$ cat src/rtl/mm_cdr_loop_filter_mc_if.sv
`default_nettype none
// ============================================================================
// mm_cdr_loop_filter_mc_if
// Phase-error sample stream plus 4-phase debug snapshot port of the CDR filter.
// Revision: 1.0
// ============================================================================
interface mm_cdr_loop_filter_mc_if #(
  parameter int PE_W  = 8,
  parameter int ACC_W = 15
);
  logic signed [PE_W-1:0]  pe_in;
  logic                    pe_valid;
  logic                    snap_req;
  logic                    snap_ack;
  logic [ACC_W-1:0]        snap_phase;
  logic signed [ACC_W-1:0] snap_freq;

  modport master (
    output pe_in, pe_valid, snap_req,
    input  snap_ack, snap_phase, snap_freq
  );

  modport slave (
    input  pe_in, pe_valid, snap_req,
    output snap_ack, snap_phase, snap_freq
  );
endinterface
`default_nettype wire

$ cat src/rtl/mm_cdr_loop_filter_mc.sv
`default_nettype none
// ============================================================================
// mm_cdr_loop_filter_mc
// PI loop filter for an MM-detector CDR driving NOUT phase-interpolator lanes.
// Revision: 1.0
// ============================================================================
module mm_cdr_loop_filter_mc #(
  parameter int PE_W   = 8,
  parameter int NPI    = 9,
  parameter int NOUT   = 4,
  parameter int FRAC   = 6,
  parameter int KP_W   = 4,
  parameter int KI_W   = 4,
  parameter int LOCK_W = 10
) (
  input  logic                      clk,
  input  logic                      ext_rstb,
  mm_cdr_loop_filter_mc_if.slave    lf_if,
  input  logic [KP_W-1:0]           kp_i,
  input  logic [KI_W-1:0]           ki_i,
  input  logic                      en_freq_i,
  input  logic                      freeze_i,
  input  logic                      en_ext_i,
  input  logic [NPI-1:0]            pi_ext_i,
  input  logic [NOUT-1:0][NPI-1:0]  pi_offset_i,
  input  logic [PE_W-2:0]           lock_thresh_i,
  input  logic [LOCK_W-1:0]         lock_len_i,
  output logic [NOUT-1:0][NPI-1:0]  pi_ctl_o,
  output logic                      locked_o
);

  localparam int ACC_W = NPI + FRAC;
  localparam int SMAX  = ACC_W - PE_W;
  localparam logic [KP_W-1:0]  KP_MAX = KP_W'(SMAX);
  localparam logic [KI_W-1:0]  KI_MAX = KI_W'(SMAX);
  localparam logic [ACC_W-1:0] F_MAX  = {1'b0, {(ACC_W-1){1'b1}}};
  localparam logic [ACC_W-1:0] F_MIN  = {1'b1, {(ACC_W-1){1'b0}}};

  typedef enum logic [1:0] {
    S_IDLE    = 2'd0,
    S_CAPTURE = 2'd1,
    S_HOLD    = 2'd2
  } snap_state_e;

  logic [ACC_W-1:0]         phase_q, phase_d;
  logic [ACC_W-1:0]         freq_q, freq_d;
  logic [LOCK_W-1:0]        cnt_q, cnt_d;
  logic                     locked_q, locked_d;
  logic [NOUT-1:0][NPI-1:0] pi_ctl_q;
  logic [NPI-1:0]           pi_lane_d [NOUT];
  logic [ACC_W-1:0]         snap_phase_q, snap_phase_d;
  logic [ACC_W-1:0]         snap_freq_q, snap_freq_d;
  snap_state_e              state_q, state_d;
  logic                     snap_ack;
  logic                     capture_en;

  logic                     upd;
  logic [KP_W-1:0]          kp_c;
  logic [KI_W-1:0]          ki_c;
  logic [ACC_W-1:0]         pe_sx;
  logic [ACC_W-1:0]         p_term;
  logic [ACC_W-1:0]         i_term;
  logic [ACC_W:0]           f_sum;
  logic [ACC_W-1:0]         f_sat;
  logic [ACC_W-1:0]         phase_sum;
  logic [PE_W-1:0]          pe_neg;
  logic [PE_W-1:0]          pe_abs;
  logic                     in_bound;
  logic [LOCK_W:0]          cnt_p1;
  logic [NPI-1:0]           pi_base;

  assign upd = lf_if.pe_valid & ~freeze_i & ~en_ext_i;

  // Shift amounts are clamped so a full-scale error never leaves ACC_W bits.
  assign kp_c   = (kp_i > KP_MAX) ? KP_MAX : kp_i;
  assign ki_c   = (ki_i > KI_MAX) ? KI_MAX : ki_i;
  assign pe_sx  = {{(ACC_W-PE_W){lf_if.pe_in[PE_W-1]}}, lf_if.pe_in};
  assign p_term = pe_sx << kp_c;
  assign i_term = pe_sx << ki_c;

  // One guard bit: disagreement between the top two bits means overflow.
  assign f_sum = {freq_q[ACC_W-1], freq_q} + {i_term[ACC_W-1], i_term};
  always_comb begin
    f_sat = f_sum[ACC_W-1:0];
    if (f_sum[ACC_W] != f_sum[ACC_W-1]) begin
      f_sat = f_sum[ACC_W] ? F_MIN : F_MAX;
    end
  end

  assign phase_sum = phase_q + p_term + freq_q;

  always_comb begin
    phase_d = phase_q;
    freq_d  = freq_q;
    if (en_ext_i) begin
      phase_d = {pi_ext_i, {FRAC{1'b0}}};
      freq_d  = '0;
    end else if (upd) begin
      phase_d = phase_sum;
      freq_d  = f_sat;
    end
    if (!en_freq_i) begin
      freq_d = '0;
    end
  end

  // The most negative error magnitude wraps to 2^(PE_W-1), which exceeds any threshold.
  assign pe_neg   = {PE_W{1'b0}} - lf_if.pe_in;
  assign pe_abs   = lf_if.pe_in[PE_W-1] ? pe_neg : lf_if.pe_in;
  assign in_bound = (pe_abs <= {1'b0, lock_thresh_i});
  assign cnt_p1   = {1'b0, cnt_q} + {{LOCK_W{1'b0}}, 1'b1};

  always_comb begin
    cnt_d    = cnt_q;
    locked_d = locked_q;
    if (en_ext_i) begin
      cnt_d    = '0;
      locked_d = 1'b0;
    end else if (upd) begin
      if (in_bound) begin
        cnt_d    = cnt_p1[LOCK_W] ? cnt_q : cnt_p1[LOCK_W-1:0];
        locked_d = (cnt_p1 >= {1'b0, lock_len_i});
      end else begin
        cnt_d    = '0;
        locked_d = 1'b0;
      end
    end
    if (lock_len_i == '0) begin
      locked_d = 1'b0;
    end
  end

  assign pi_base = en_ext_i ? pi_ext_i : phase_q[ACC_W-1:FRAC];

  for (genvar k = 0; k < NOUT; k++) begin : g_lane
    assign pi_lane_d[k] = pi_base + pi_offset_i[k];
  end

  always_comb begin
    state_d    = state_q;
    snap_ack   = 1'b0;
    capture_en = 1'b0;
    case (state_q)
      S_IDLE: begin
        if (lf_if.snap_req) begin
          state_d = S_CAPTURE;
        end
      end
      S_CAPTURE: begin
        capture_en = 1'b1;
        state_d    = S_HOLD;
      end
      S_HOLD: begin
        snap_ack = 1'b1;
        if (!lf_if.snap_req) begin
          state_d = S_IDLE;
        end
      end
      default: begin
        state_d = S_IDLE;
      end
    endcase
  end

  always_comb begin
    snap_phase_d = snap_phase_q;
    snap_freq_d  = snap_freq_q;
    if (capture_en) begin
      snap_phase_d = phase_q;
      snap_freq_d  = freq_q;
    end
  end

  always_ff @(posedge clk or negedge ext_rstb) begin
    if (!ext_rstb) begin
      phase_q      <= '0;
      freq_q       <= '0;
      cnt_q        <= '0;
      locked_q     <= 1'b0;
      pi_ctl_q     <= '0;
      snap_phase_q <= '0;
      snap_freq_q  <= '0;
      state_q      <= S_IDLE;
    end else begin
      phase_q      <= phase_d;
      freq_q       <= freq_d;
      cnt_q        <= cnt_d;
      locked_q     <= locked_d;
      snap_phase_q <= snap_phase_d;
      snap_freq_q  <= snap_freq_d;
      state_q      <= state_d;
      for (int k = 0; k < NOUT; k++) begin
        pi_ctl_q[k] <= pi_lane_d[k];
      end
    end
  end

  assign pi_ctl_o         = pi_ctl_q;
  assign locked_o         = locked_q;
  assign lf_if.snap_ack   = snap_ack;
  assign lf_if.snap_phase = snap_phase_q;
  assign lf_if.snap_freq  = snap_freq_q;

endmodule
`default_nettype wire

$ cat src/flat_wrapper.sv
// flat-port wrapper written by rule: the top's interface ports become plain ports
module mm_cdr_loop_filter_mc_flat 
#(
  parameter int PE_W   = 8,
  parameter int NPI    = 9,
  parameter int NOUT   = 4,
  parameter int FRAC   = 6,
  parameter int KP_W   = 4,
  parameter int KI_W   = 4,
  parameter int LOCK_W = 10
)
  (clk, ext_rstb, kp_i, ki_i, en_freq_i, freeze_i, en_ext_i, pi_ext_i, pi_offset_i, lock_thresh_i, lock_len_i, pi_ctl_o, locked_o, lf_if_pe_in, lf_if_pe_valid, lf_if_snap_req, lf_if_snap_ack, lf_if_snap_phase, lf_if_snap_freq);
  mm_cdr_loop_filter_mc_if #(.PE_W(PE_W), .ACC_W((NPI + FRAC))) lf_if_i ();
  input  logic clk;
  input  logic ext_rstb;
  input  logic [KP_W-1:0] kp_i;
  input  logic [KI_W-1:0] ki_i;
  input  logic en_freq_i;
  input  logic freeze_i;
  input  logic en_ext_i;
  input  logic [NPI-1:0] pi_ext_i;
  input  logic [NOUT-1:0][NPI-1:0] pi_offset_i;
  input  logic [PE_W-2:0] lock_thresh_i;
  input  logic [LOCK_W-1:0] lock_len_i;
  output logic [NOUT-1:0][NPI-1:0] pi_ctl_o;
  output logic locked_o;
  input wire logic [$bits(lf_if_i.pe_in)-1:0] lf_if_pe_in;
  input wire logic [$bits(lf_if_i.pe_valid)-1:0] lf_if_pe_valid;
  input wire logic [$bits(lf_if_i.snap_req)-1:0] lf_if_snap_req;
  output wire logic [$bits(lf_if_i.snap_ack)-1:0] lf_if_snap_ack;
  output wire logic [$bits(lf_if_i.snap_phase)-1:0] lf_if_snap_phase;
  output wire logic [$bits(lf_if_i.snap_freq)-1:0] lf_if_snap_freq;
  assign lf_if_i.pe_in = lf_if_pe_in;
  assign lf_if_i.pe_valid = lf_if_pe_valid;
  assign lf_if_i.snap_req = lf_if_snap_req;
  assign lf_if_snap_ack = lf_if_i.snap_ack;
  assign lf_if_snap_phase = lf_if_i.snap_phase;
  assign lf_if_snap_freq = lf_if_i.snap_freq;
  mm_cdr_loop_filter_mc #(.PE_W(PE_W), .NPI(NPI), .NOUT(NOUT), .FRAC(FRAC), .KP_W(KP_W), .KI_W(KI_W), .LOCK_W(LOCK_W)) u_core (.clk(clk), .ext_rstb(ext_rstb), .lf_if(lf_if_i), .kp_i(kp_i), .ki_i(ki_i), .en_freq_i(en_freq_i), .freeze_i(freeze_i), .en_ext_i(en_ext_i), .pi_ext_i(pi_ext_i), .pi_offset_i(pi_offset_i), .lock_thresh_i(lock_thresh_i), .lock_len_i(lock_len_i), .pi_ctl_o(pi_ctl_o), .locked_o(locked_o));
endmodule
$ cat config.mk
export PLATFORM = asap7
export DESIGN_NAME = mm_cdr_loop_filter_mc_flat
export DESIGN_NICKNAME = d
export VERILOG_FILES = /design/src/rtl/mm_cdr_loop_filter_mc_if.sv /design/src/rtl/mm_cdr_loop_filter_mc.sv /design/src/flat_wrapper.sv
export SDC_FILE = /design/constraint.sdc
export NUM_CORES = 1
export LEC_CHECK = 0
export BUFFER_PORTS_ARGS = -buffer_cell BUFx3_ASAP7_75t_R
export CAP_MARGIN = 20
export CORE_UTILIZATION = 53
export CORNER = BC
export CTS_CLUSTER_DIAMETER = 40
export DETAILED_ROUTE_END_ITERATION = 16
export PLACE_DENSITY = 0.79
export SYNTH_ARGS = -nofsm -noshare
export SYNTH_HDL_FRONTEND = slang
export SYNTH_SLANG_ARGS = --single-unit
$ cat constraint.sdc
# times in ps, capacitances in fF
create_clock -name clk -period 710 [get_ports clk]
set_clock_uncertainty 15 [all_clocks]
set_input_delay 213 -clock clk [delete_from_list [all_inputs] [get_ports clk]]
set_output_delay 213 -clock clk [all_outputs]
set_load 1 [all_outputs]
==> flow_summary_export.csv, run 1 <==
group,metric,value,unit
route,avgViaCountPerCell,7.166,
worst_setup_path,cp_max_fo,10,
route,drt_iter0_drc,207,
timing,slew_headroom,0.3605,
synthesis,synth_cells,988,
timing,final.min_clock_period,664.7,ps
place,hpwlAfterDp,2.247,mm
global_route,grt_pass1_wl,4.316,mm
floorplan,dieArea,307.8,µm²
worst_setup_path,cp_top_family,"compound AO/OA/AOI/OAI gates",
synthesis,synth_seq_cells,109,
timing,worst_slew_pin_slew,204.7,ps
floorplan,die_x,17.54,µm
clock_tree,cts_resized,0,
synthesis,ys_types,41,
pwr,vdd_drop_max,2.821,mV
route,drt_drc_violations_left,0,
route,drt-m2-wl,962,µm
timing,hold_violations,0,
floorplan,die_height,17.54,µm
clock_tree,clk_pin_slew,24,ps
timing,fin_crit_sh,0.9361,
final_layout,area_delta_synth_final,17.44,%
route,vias,9703,
global_route,grt_pass1_vias,8795,
synthesis,synth_top_area_frac,0.3226,
worst_setup_path,slowest_stage,"FAx1",
pwr,p_per_area,7474,nW/µm²
place,dp.cells,1338,
min_path,hp-class,"flip-flop to flip-flop",
timing,worst_hold_slack,27.21,ps
clock_tree,cts_tree,"built",
final_layout,fin_util,0.6306,
clock_tree,cts_hold_buf,0,
worst_setup_path,r2r-start,"u_core.freq_q[0]$_DFFE_PN0P_",
route,finalWirelength,2.709,mm
final_layout,finalNetCount,1367,
final_layout,n_antenna_cell,0,
route,drt-pass1-iter-count,4,
synthesis,synth-main-ff-cell,"DFFASRHQNx1",
timing,grt_setup_unrepaired,"no",
clock_tree,insertion_delay,53,ps
timing,setup_viol_count_final,0,
global_route,track_usage,0.1075,
clock_tree,cts_max_path_buffers,2,
clock_tree,htreeDepth,3,
floorplan,ioPinCount,153,
worst_setup_path,arrival,696,ps
place,io_buffers,152,
final_layout,final_cells,1354,
synthesis,synth_area_per_cell,0.1296,µm²
synthesis,synth_top_area_cell,"DFFASRHQNx1",
final_layout,layout-drive-gt1-share,0.3565,
timing,setup_tns,0,ps
status,status,"finished, final reports clean",
route,drtAntennaViolNets,0,
job,drv_cap,0,
worst_setup_path,worst-setup-path-type,"input pin to flip-flop",
timing,fmax,1505,MHz
worst_setup_path,cp.required,741,ps
clock_tree,numCtsBuffers,9,
synthesis,synthArstFlopShare,1.000,
clock_tree,clockRootBuffer,"BUFx4",
worst_setup_path,critPathCaptureType,"flip-flop",
worst_setup_path,crit_path_start_kind,"input pin",
floorplan,rows,57,
worst_setup_path,cp-startpoint,"ki_i[3]",
clock_tree,clock-sinks,109,
place,globalplace.congestion,0.5752,
global_route,overflow,0,
synthesis,yosys-top-cells-area,"DFFASRHQNx1, FAx1, INVx1, AO21x1, OA21x2",
synthesis,syn-cell-area,128.1,µm²
synthesis,ys_warn_count,1,
route,dr_wl_m3,1.346,mm
synthesis,ys_seq_area_frac,0.3226,
floorplan,start_util,0.5370,
global_route,grt_max_degree,61,
worst_setup_path,worstPathCellList,"BUFx3 -> OR3x1 -> OR4x1 -> FAx1 -> AO31x2 -> AO221x1 -> AOI221x1 -> OR5x1 -> OA211x2 -> OR3x1 -> AO21x1 -> MAJx2 -> FAx1 -> BUFx3 -> OA21x2 -> BUFx3 -> AND2x2 -> AO21x1 -> AO21x1",
route,wl_per_cell,2.001,µm
final_layout,num-fill-cells,1280,
worst_setup_path,cpPeakStageDelay,60,ps
floorplan,fp.coreArea,238.5,µm²
clock_tree,cts_setup_buffers,0,
pwr,p_leak,82.98,nW
min_path,min-delay-start,"u_core.state_q[1]$_DFFE_PN0P_",
worst_setup_path,critPathBufInv,3,
route,route.m4.wl,308,µm
timing,slew_viol_final,0,
## flip-flops by register name, indices dropped and copies added, names as in the netlist
| name | flops |
|---|---|
| u_core.freq_q | 15 |
| u_core.lf_if.snap_freq | 15 |
| u_core.state_q | 2 |
| u_core.locked_o | 1 |
| u_core.pi_ctl_o | 36 |
| u_core.phase_q | 15 |
| u_core.lf_if.snap_phase | 15 |
| u_core.cnt_q | 10 |
## metrics by stage
stage	setup WS, ps	total power [W]	cell area [µm²]
finish	45.34	0.001124	150.4
global route	36.97	0.001165	150.4
CTS	50.13	0.001127	150.4
detailed placement	-2.814	0.001004	147.9
global placement	9.118	0.0009963	147.6
floorplan	-6.717	0.0008433	133.2
## power by group
part | internal (W) | switching [W]
clock network | 0.0000418 | 0.0000862
logic | 0.000349 | 0.000302
registers | 0.000305 | 0.0000400
total | 0.000696 | 0.000428
## cell usage in the layout, fill, tap and decap left out, drive strengths merged
master / n
OR4: 7
AO221: 15
AO32: 11
AO21: 90
AOI221: 3
AND4: 10
OR5: 4
INV: 192
AOI22: 5
TIEHI: 109
NAND2: 36
AND3: 27
OA211: 23
BUF: 184
XNOR2: 42
CKINVDC: 4
OR3: 54
OR2: 22
XOR2: 8
AOI211: 6
OA31: 5
NAND3: 3
DFFASRHQN: 109
AND2: 50
OA222: 3
OA21: 69
NOR2: 25
MAJ: 15
OAI21: 23
OA22: 4
OAI22: 3
AO222: 1
FA: 47
AO211: 6
AO22: 9
AO31: 2
AOI21: 14
## metal layers
metal  share of wire  GRT usage
M2              0.36     0.2601
M3              0.50     0.2177
M4              0.11    0.02053
M5             0.034    0.02855
M6                 0          0
M7                 0          0
## synthesized netlist by cell type (15+ instances only)
master and instances:
OA21x2 69, AO21x1 88, OA211x2 23, FAx1 47, XNOR2x2 42, NOR2x1 24, OR2x2 22, AND3x1 27
AND2x2 50, DFFASRHQNx1 109, OR3x1 54, AO221x1 15, BUFx2 40, MAJx2 15, OAI21x1 23, INVx1 191
NAND2x1 36
## cells by family after synthesis
group           Yosys count  synth area share
other cells               1         0.0003415
xor+xnor                 50           0.06261
fa+ha+maj                62           0.09028
compound gates          292            0.2629
flops                   109            0.3226
simple gates            238            0.1676
buf+inv                 236           0.09369
## final timing paths
check,endpoint,slack [ps],depth (start not counted)
max in group asynchronous,u_core.freq_q[3]$_DFFE_PN0P_,456,2
max,u_core.freq_q[11]$_DFFE_PN0P_,45,19
min,u_core.state_q[0]$_DFFE_PN0P_,27,1
min reg2reg,u_core.state_q[0]$_DFFE_PN0P_,27,1
min in group asynchronous,u_core.pi_ctl_o[18]$_DFF_PN0_,146,1
max reg2reg,u_core.freq_q[11]$_DFFE_PN0P_,172,17
## layout make-up
| class | instances | area [µm²] | share of cell area |
|---|---|---|---|
| multi-input cells | 642 | 74.77 | 0.4971 |
| flip-flops and latches | 109 | 41.32 | 0.2747 |
| repair buffers | 173 | 15.37 | 0.1022 |
| inverters | 191 | 8.354 | 0.05554 |
| tie cells | 109 | 4.768 | 0.03170 |
| well taps | 114 | 3.324 | 0.02210 |
| clock inverters | 5 | 1.443 | 0.009597 |
| clock buffers | 11 | 1.064 | 0.007076 |
(Power assumes the default switching activity.)
==> inputs of run 2 (changes only) <==
Settings changed: ABC_AREA from default to 1, PLACE_DENSITY 0.79 to 0.8.
==> run 2 against run 1 <==
  * Hold slack worse by 3.8 ps
  * Total power is 31% lower
  * Worst setup slack better by 46 ps
  * Final area is 3.1% lower
  * Sequential power decreased by 23%
  * Die area shrank 2.8%
  * Critical endpoint is now u_core.freq_q[4]$_DFFE_PN0P_
  * Global-route usage is 0.40 points lower
  * Combinational power is 40% lower
  * First-iteration DRC count shrank 32%
  * Largest power group unchanged
  * Sequential share of layout area is 0.87 points higher
  * Critical path type unchanged
  * Clock power about the same
==> flow_summary_export.csv, run 2 <==
group,metric,value,unit
status,status,"finished, final reports clean",
worst_setup_path,worstPathCellList,"BUFx3 -> NOR2x2 -> BUFx3 -> NOR2x1 -> INVx1 -> AO21x1 -> AOI21x1 -> OAI21x1 -> NAND2x1 -> NOR2x1 -> NAND2x1 -> OAI21x1 -> AOI21x1 -> NOR2x1 -> OAI21x1 -> FAx1 -> NOR2x1 -> INVx1 -> AND3x1 -> INVx1 -> AO21x1 -> OAI21x1",
global_route,overflow,0,
worst_setup_path,slowest_stage,"FAx1",
synthesis,synth_top_area_frac,0.3330,
global_route,grt_max_degree,60,
floorplan,die_x,17.30,µm
final_layout,layout_commonest_cell,"INVx1",
final_layout,finalNetCount,1366,
timing,slew_viol_final,0,
final_layout,n_antenna_cell,0,
synthesis,syn-cell-area,124.1,µm²
synthesis,synth_top_area_cell,"DFFASRHQNx1",
job,drv_cap,0,
route,avgViaCountPerCell,6.596,
synthesis,yosys-top-cells-area,"DFFASRHQNx1, INVx1, FAx1, AO21x1, OAI21x1",
clock_tree,cts_max_path_buffers,2,
min_path,holdPathStages,1,
synthesis,ys_seq_area_frac,0.3330,
route,vias,8911,
timing,grt_setup_unrepaired,"no",
synthesis,yosysMostFrequentCell,"INVx1",
synthesis,synthArstFlopShare,1.000,
pwr,vdd_drop_max,2.396,mV
synthesis,synth_seq_cells,109,
floorplan,fp.coreArea,230.2,µm²
synthesis,synth_cells,985,
clock_tree,cts_tree,"built",
timing,fmax,1615,MHz
clock_tree,numCtsBuffers,9,
timing,hold_violations,0,
worst_setup_path,cp_top_family,"simple AND/OR/NAND/NOR gates",
final_layout,fin_util,0.6332,
worst_setup_path,worst-setup-path-type,"input pin to flip-flop",
place,io_buffers,152,
pwr,p_per_area,5353,nW/µm²
place,hpwlAfterDp,2.088,mm
worst_setup_path,crit_path_start_kind,"input pin",
global_route,grt_pass1_vias,8313,
clock_tree,cts_hold_buf,0,
global_route,grt_pass1_wl,4.024,mm
pwr,p_leak,79.33,nW
synthesis,ys_top_cells_by_count,"INVx1, DFFASRHQNx1, AO21x1, OAI21x1, NOR2x1",
route,drt-m2-wl,900,µm
route,wl_per_cell,1.855,µm
floorplan,ioPinCount,153,
final_layout,area_delta_synth_final,17.51,%
worst_setup_path,worst_r2r_path_depth,18,
floorplan,dieArea,299.3,µm²
synthesis,synth-main-ff-cell,"DFFASRHQNx1",
global_route,track_usage,0.1035,
synthesis,ys_types,41,
clock_tree,insertion_delay,52,ps
worst_setup_path,cp.required,731,ps
timing,final.min_clock_period,619.1,ps
worst_setup_path,cp_max_fo,9,
floorplan,rows,56,
clock_tree,htreeDepth,3,
final_layout,num-fill-cells,1178,
worst_setup_path,cpPeakStageDelay,45,ps
route,drt_iter0_drc,141,
final_layout,layout_common_cells,"INVx1, BUFx3, DFFASRHQNx1, TIEHIx1, AO21x1",
floorplan,start_util,0.5389,
timing,setup_tns,0,ps
clock_tree,cts_resized,0,
worst_setup_path,critPathBufInv,5,
timing,setup_viol_count_final,0,
timing,worst_slew_pin_slew,191.5,ps
worst_setup_path,critPathCaptureType,"flip-flop",
route,drtAntennaViolNets,0,
timing,fin_crit_sh,0.8720,
final_layout,layout-drive-gt1-share,0.2623,
route,drt-pass1-iter-count,3,
synthesis,ys_warn_count,1,
place,globalplace.congestion,0.5831,
min_path,hp-class,"flip-flop to flip-flop",
clock_tree,cts_setup_buffers,0,
worst_setup_path,arrival,641,ps
worst_setup_path,crit_cells,22,
route,route.m4.wl,307,µm
route,drt_drc_violations_left,0,
floorplan,die_height,17.30,µm
route,finalWirelength,2.506,mm
clock_tree,clk_pin_slew,26,ps
synthesis,synth_area_per_cell,0.1260,µm²
clock_tree,clockRootBuffer,"BUFx4",
route,dr_wl_m3,1.241,mm
timing,slew_headroom,0.4017,
clock_tree,clock-sinks,109,
final_layout,largest_reg_flops,36,
final_layout,register_area,41.32,µm²
final_layout,multi_input_area,69.44,µm²
[run 2: changes by cell type after synthesis, sizes merged, moves of 31 or more]
cell and delta:
INV +54, OR3 -54, NOR2 +39, OAI21 +39, OA21 -31, XNOR2 -31
[run 2: per-stage QoR]
stage	cell area (µm²)	std cells	setup WS, ps	hold slack (ps)	total power [W]
floorplan	128.8	1093	86.94	21.97	0.0005554
global placement	143.2	1334	53.27	22.80	0.0006533
detailed placement	143.5	1335	43.95	23.10	0.0006591
CTS	145.8	1351	96.33	23.48	0.0007844
global route	145.8	1351	77.78	24.11	0.0008105
finish	145.8	1351	90.89	23.43	0.0007804
[run 2: cells by family after synthesis]
logic type,count (synthesis),synth area share
and+or+nand+nor,239,0.1888
other,1,0.0003525
adders and majority gates,51,0.08155
AOI/OAI and AO/OA,267,0.2286
xor gates and xnor gates,47,0.06075
buffers and inverters,271,0.1069
DFF,109,0.3330
[run 2: power breakdown]
part,switching [W],internal [W]
clock network,0.0000887,0.0000400
logic,0.000199,0.000188
registers,0.0000266,0.000237
[run 2: cell type report]
| class | count | share of cell area |
|---|---|---|
| clock buffers | 9 | 0.006300 |
| clock inverters | 7 | 0.009300 |
| inverters | 245 | 0.07440 |
| multi-input cells | 604 | 0.4763 |
| flip-flops and latches | 109 | 0.2834 |
| well taps | 112 | 0.02240 |
| tie cells | 109 | 0.03270 |
| repair buffers | 156 | 0.09520 |
[run 2: path summary, 6_finish.rpt]
check,startpoint,end,slack (ps)
max in group asynchronous,ext_rstb,u_core.locked_o$_DFFE_PN0P_,436
max,ki_i[3],u_core.freq_q[4]$_DFFE_PN0P_,91
min in group asynchronous,ext_rstb,u_core.pi_ctl_o[17]$_DFF_PN0_,145
min,u_core.cnt_q[5]$_DFFE_PN0P_,u_core.cnt_q[5]$_DFFE_PN0P_,23
min reg2reg,u_core.cnt_q[5]$_DFFE_PN0P_,u_core.cnt_q[5]$_DFFE_PN0P_,23
max reg2reg,u_core.freq_q[0]$_DFFE_PN0P_,u_core.freq_q[11]$_DFFE_PN0P_,285
[run 2: worst reg2reg max path, stage delays in order (launching register included)]
cell and delay [ps]:
DFFASRHQNx1 52, INVx1 18, NAND2x1 19, FAx1 24, INVx1 13, MAJx2 19, AOI21x1 12, AOI21x1 20
OAI21x1 16, AOI21x1 18, NOR2x1 11, OAI21x1 13, FAx1 45, NOR2x1 12, INVx1 18, AND3x1 41
INVx1 19, AO21x1 21, OAI21x1 9
[run 2: metal layers]
metal	track usage	share of wire
M5	0.02291	0.023
M4	0.02618	0.12
M3	0.2092	0.50
M7	0	0
M6	0	0
M2	0.2481	0.36
==> inputs of run 3 (changes only) <==
Settings changed: PLACE_DENSITY 0.8 to 0.91.
==> run 3 against run 2 <==
  * Fmax about the same
  * Via count up 0.63%
  * Register-to-register slack worse by 3 ps
  * Clock power about the same
  * Sequential cell count unchanged
  * Count of clock-buffer cells in the layout up 3
  * Hold slack worse by 0.093 ps
  * First-iteration DRC count up 12%
  * Core utilization down 0.41 points
  * Critical path depth unchanged
==> flow_summary_export.csv, run 3 (synthesis results as in run 2) <==
group,metric,value,unit
worst_setup_path,critPathBufInv,5,
clock_tree,cts_setup_buffers,0,
status,status,"finished, final reports clean",
final_layout,finalNetCount,1365,
pwr,intPower,0.0004727,W
floorplan,die_height,17.30,µm
floorplan,start_util,0.5389,
timing,hold_violations,0,
route,drt_iter0_drc,158,
clock_tree,cts_tree,"built",
place,io_buffers,152,
worst_setup_path,cpPeakStageDelay,44,ps
floorplan,die_x,17.30,µm
worst_setup_path,cp.required,732,ps
timing,worst_slew_pin_slew,235.5,ps
final_layout,largest_reg_flops,36,
min_path,hp-class,"flip-flop to flip-flop",
floorplan,fp.coreArea,230.2,µm²
route,wl_per_cell,1.847,µm
final_layout,num-fill-cells,1148,
pwr,p_comb_frac,0.497,
worst_setup_path,cp-startpoint,"ki_i[3]",
route,drtAntennaViolNets,0,
clock_tree,insertion_delay,52,ps
worst_setup_path,crit_cells,22,
final_layout,layout-drive-gt1-share,0.2617,
worst_setup_path,crit_path_start_kind,"input pin",
place,dp.cells,1334,
pwr,p_switching,0.0003058,W
worst_setup_path,cp_top_family,"simple AND/OR/NAND/NOR gates",
worst_setup_path,arrival,641,ps
clock_tree,cts_resized,0,
global_route,grt_pass1_wl,4.020,mm
worst_setup_path,r2r-start,"u_core.freq_q[0]$_DFFE_PN0P_",
worst_setup_path,critPathCaptureType,"flip-flop",
route,drt_drc_violations_left,0,
timing,slew_viol_final,0,
final_layout,final_cells,1350,
clock_tree,clockRootBuffer,"BUFx4",
route,avgViaCountPerCell,6.642,
worst_setup_path,slowest_stage,"FAx1",
pwr,p_seq_frac,0.340,
job,drv_cap,0,
global_route,overflow,0,
timing,final.min_clock_period,618.8,ps
worst_setup_path,cp_max_fo,9,
pwr,vdd_drop_max,2.180,mV
timing,fin_crit_sh,0.8715,
timing,fmax,1616,MHz
final_layout,layout_commonest_cell,"INVx1",
global_route,grt_pass1_vias,8262,
clock_tree,clk_pin_slew,23,ps
worst_setup_path,timing.rr.end,"u_core.freq_q[11]$_DFFE_PN0P_",
clock_tree,clock-sinks,109,
place,globalplace.congestion,0.5983,
pwr,switching_share,0.3928,
route,finalWirelength,2.493,mm
worst_setup_path,cp-endpoint,"u_core.freq_q[4]$_DFFE_PN0P_",
clock_tree,numCtsBuffers,9,
pwr,power_frac_clock,0.163,
worst_setup_path,worstPathCellList,"BUFx3 -> NOR2x2 -> BUFx3 -> NOR2x1 -> INVx1 -> AO21x1 -> AOI21x1 -> OAI21x1 -> NAND2x1 -> NOR2x1 -> NAND2x1 -> OAI21x1 -> AOI21x1 -> NOR2x1 -> OAI21x1 -> FAx1 -> NOR2x1 -> INVx1 -> AND3x1 -> INVx1 -> AO21x1 -> OAI21x1",
floorplan,rows,56,
floorplan,ioPinCount,153,
clock_tree,cts_hold_buf,0,
global_route,track_usage,0.1029,
final_layout,layout_common_cells,"INVx1, BUFx3, DFFASRHQNx1, TIEHIx1, AO21x1",
pwr,p_per_area,5375,nW/µm²
worst_setup_path,worst-setup-path-type,"input pin to flip-flop",
clock_tree,cts_max_path_buffers,2,
place,hpwlAfterDp,2.088,mm
pwr,p_leak,78.97,nW
floorplan,dieArea,299.3,µm²
final_layout,area_delta_synth_final,16.76,%
worst_setup_path,rrSetupSlack,282,ps
route,drt-pass1-iter-count,4,
timing,grt_setup_unrepaired,"no",
route,vias,8967,
timing,slew_headroom,0.2642,
global_route,grt_max_degree,67,
clock_tree,htreeDepth,3,
final_layout,n_antenna_cell,0,
timing,setup_tns,0,ps
worst_setup_path,worst_r2r_path_depth,18,
timing,setup_viol_count_final,0,
==> run 3: cell types whose count changed in the layout (fill, tap and decap cells not counted), sizes merged <==
cell,previous run,this run
BUF,165,167
CKINVDC,3,0
==> run 3: cell type report <==
type                    instances  area (µm²)  share of cell area
clock inverters                 4      0.3645            0.002516
multi-input cells             604       69.44              0.4794
inverters                     245       10.85             0.07488
repair buffers                155       13.56             0.09360
clock buffers                  12       1.298            0.008957
flip-flops and latches        109       41.32              0.2852
well taps                     112       3.266             0.02254
tie cells                     109       4.768             0.03291
==> run 3: worst min path at each step <==
stage / startpoint / endpoint / slack, ps / cells past startpoint
2_1_floorplan: u_core.cnt_q[2]$_DFFE_PN0P_ / u_core.cnt_q[2]$_DFFE_PN0P_ / 22 / 1
3_3_place_gp: u_core.cnt_q[7]$_DFFE_PN0P_ / u_core.cnt_q[7]$_DFFE_PN0P_ / 23 / 1
3_5_place_dp: u_core.cnt_q[7]$_DFFE_PN0P_ / u_core.cnt_q[7]$_DFFE_PN0P_ / 23 / 1
4_1_cts: u_core.cnt_q[7]$_DFFE_PN0P_ / u_core.cnt_q[7]$_DFFE_PN0P_ / 23 / 1
5_1_grt: u_core.cnt_q[7]$_DFFE_PN0P_ / u_core.cnt_q[7]$_DFFE_PN0P_ / 25 / 1
6_report: u_core.cnt_q[7]$_DFFE_PN0P_ / u_core.cnt_q[7]$_DFFE_PN0P_ / 23 / 1
==> run 3: metrics by stage <==
| step | util | setup slack, ps | hold slack (ps) | cell area, µm² | total power [W] |
|---|---|---|---|---|---|
| after floorplan | - | 86.94 | 21.97 | 128.8 | 0.0005554 |
| after global placement | 0.6220 | 51.45 | 22.71 | 143.2 | 0.0006516 |
| after detailed placement | 0.6220 | 42.20 | 23.04 | 143.2 | 0.0006587 |
| after CTS | 0.6292 | 95.67 | 23.46 | 144.9 | 0.0007812 |
| after global routing | 0.6292 | 77.40 | 24.96 | 144.9 | 0.0008069 |
| final | 0.6292 | 91.21 | 23.33 | 144.9 | 0.0007786 |
==> run 3: power by group through the flow <==
| stage | logic (W) | registers, W | clock network (W) |
|---|---|---|---|
| floorplan | 0.000297 | 0.000258 | 0 |
| global placement | 0.000382 | 0.000269 | 0 |
| detailed placement | 0.000388 | 0.000271 | 0 |
| CTS | 0.000389 | 0.000265 | 0.000128 |
| global route | 0.000406 | 0.000267 | 0.000134 |
| finish | 0.000387 | 0.000265 | 0.000127 |
==> run 3: metal layers <==
metal  GRT usage  routed length [µm]  vias up
M7             0                   0        -
M1             -                   -     3375
M6             0                   0        0
M4       0.02461                 335       56
M2        0.2525                 887     4863
M3        0.2057                1216      671
M5       0.02089                  54        2
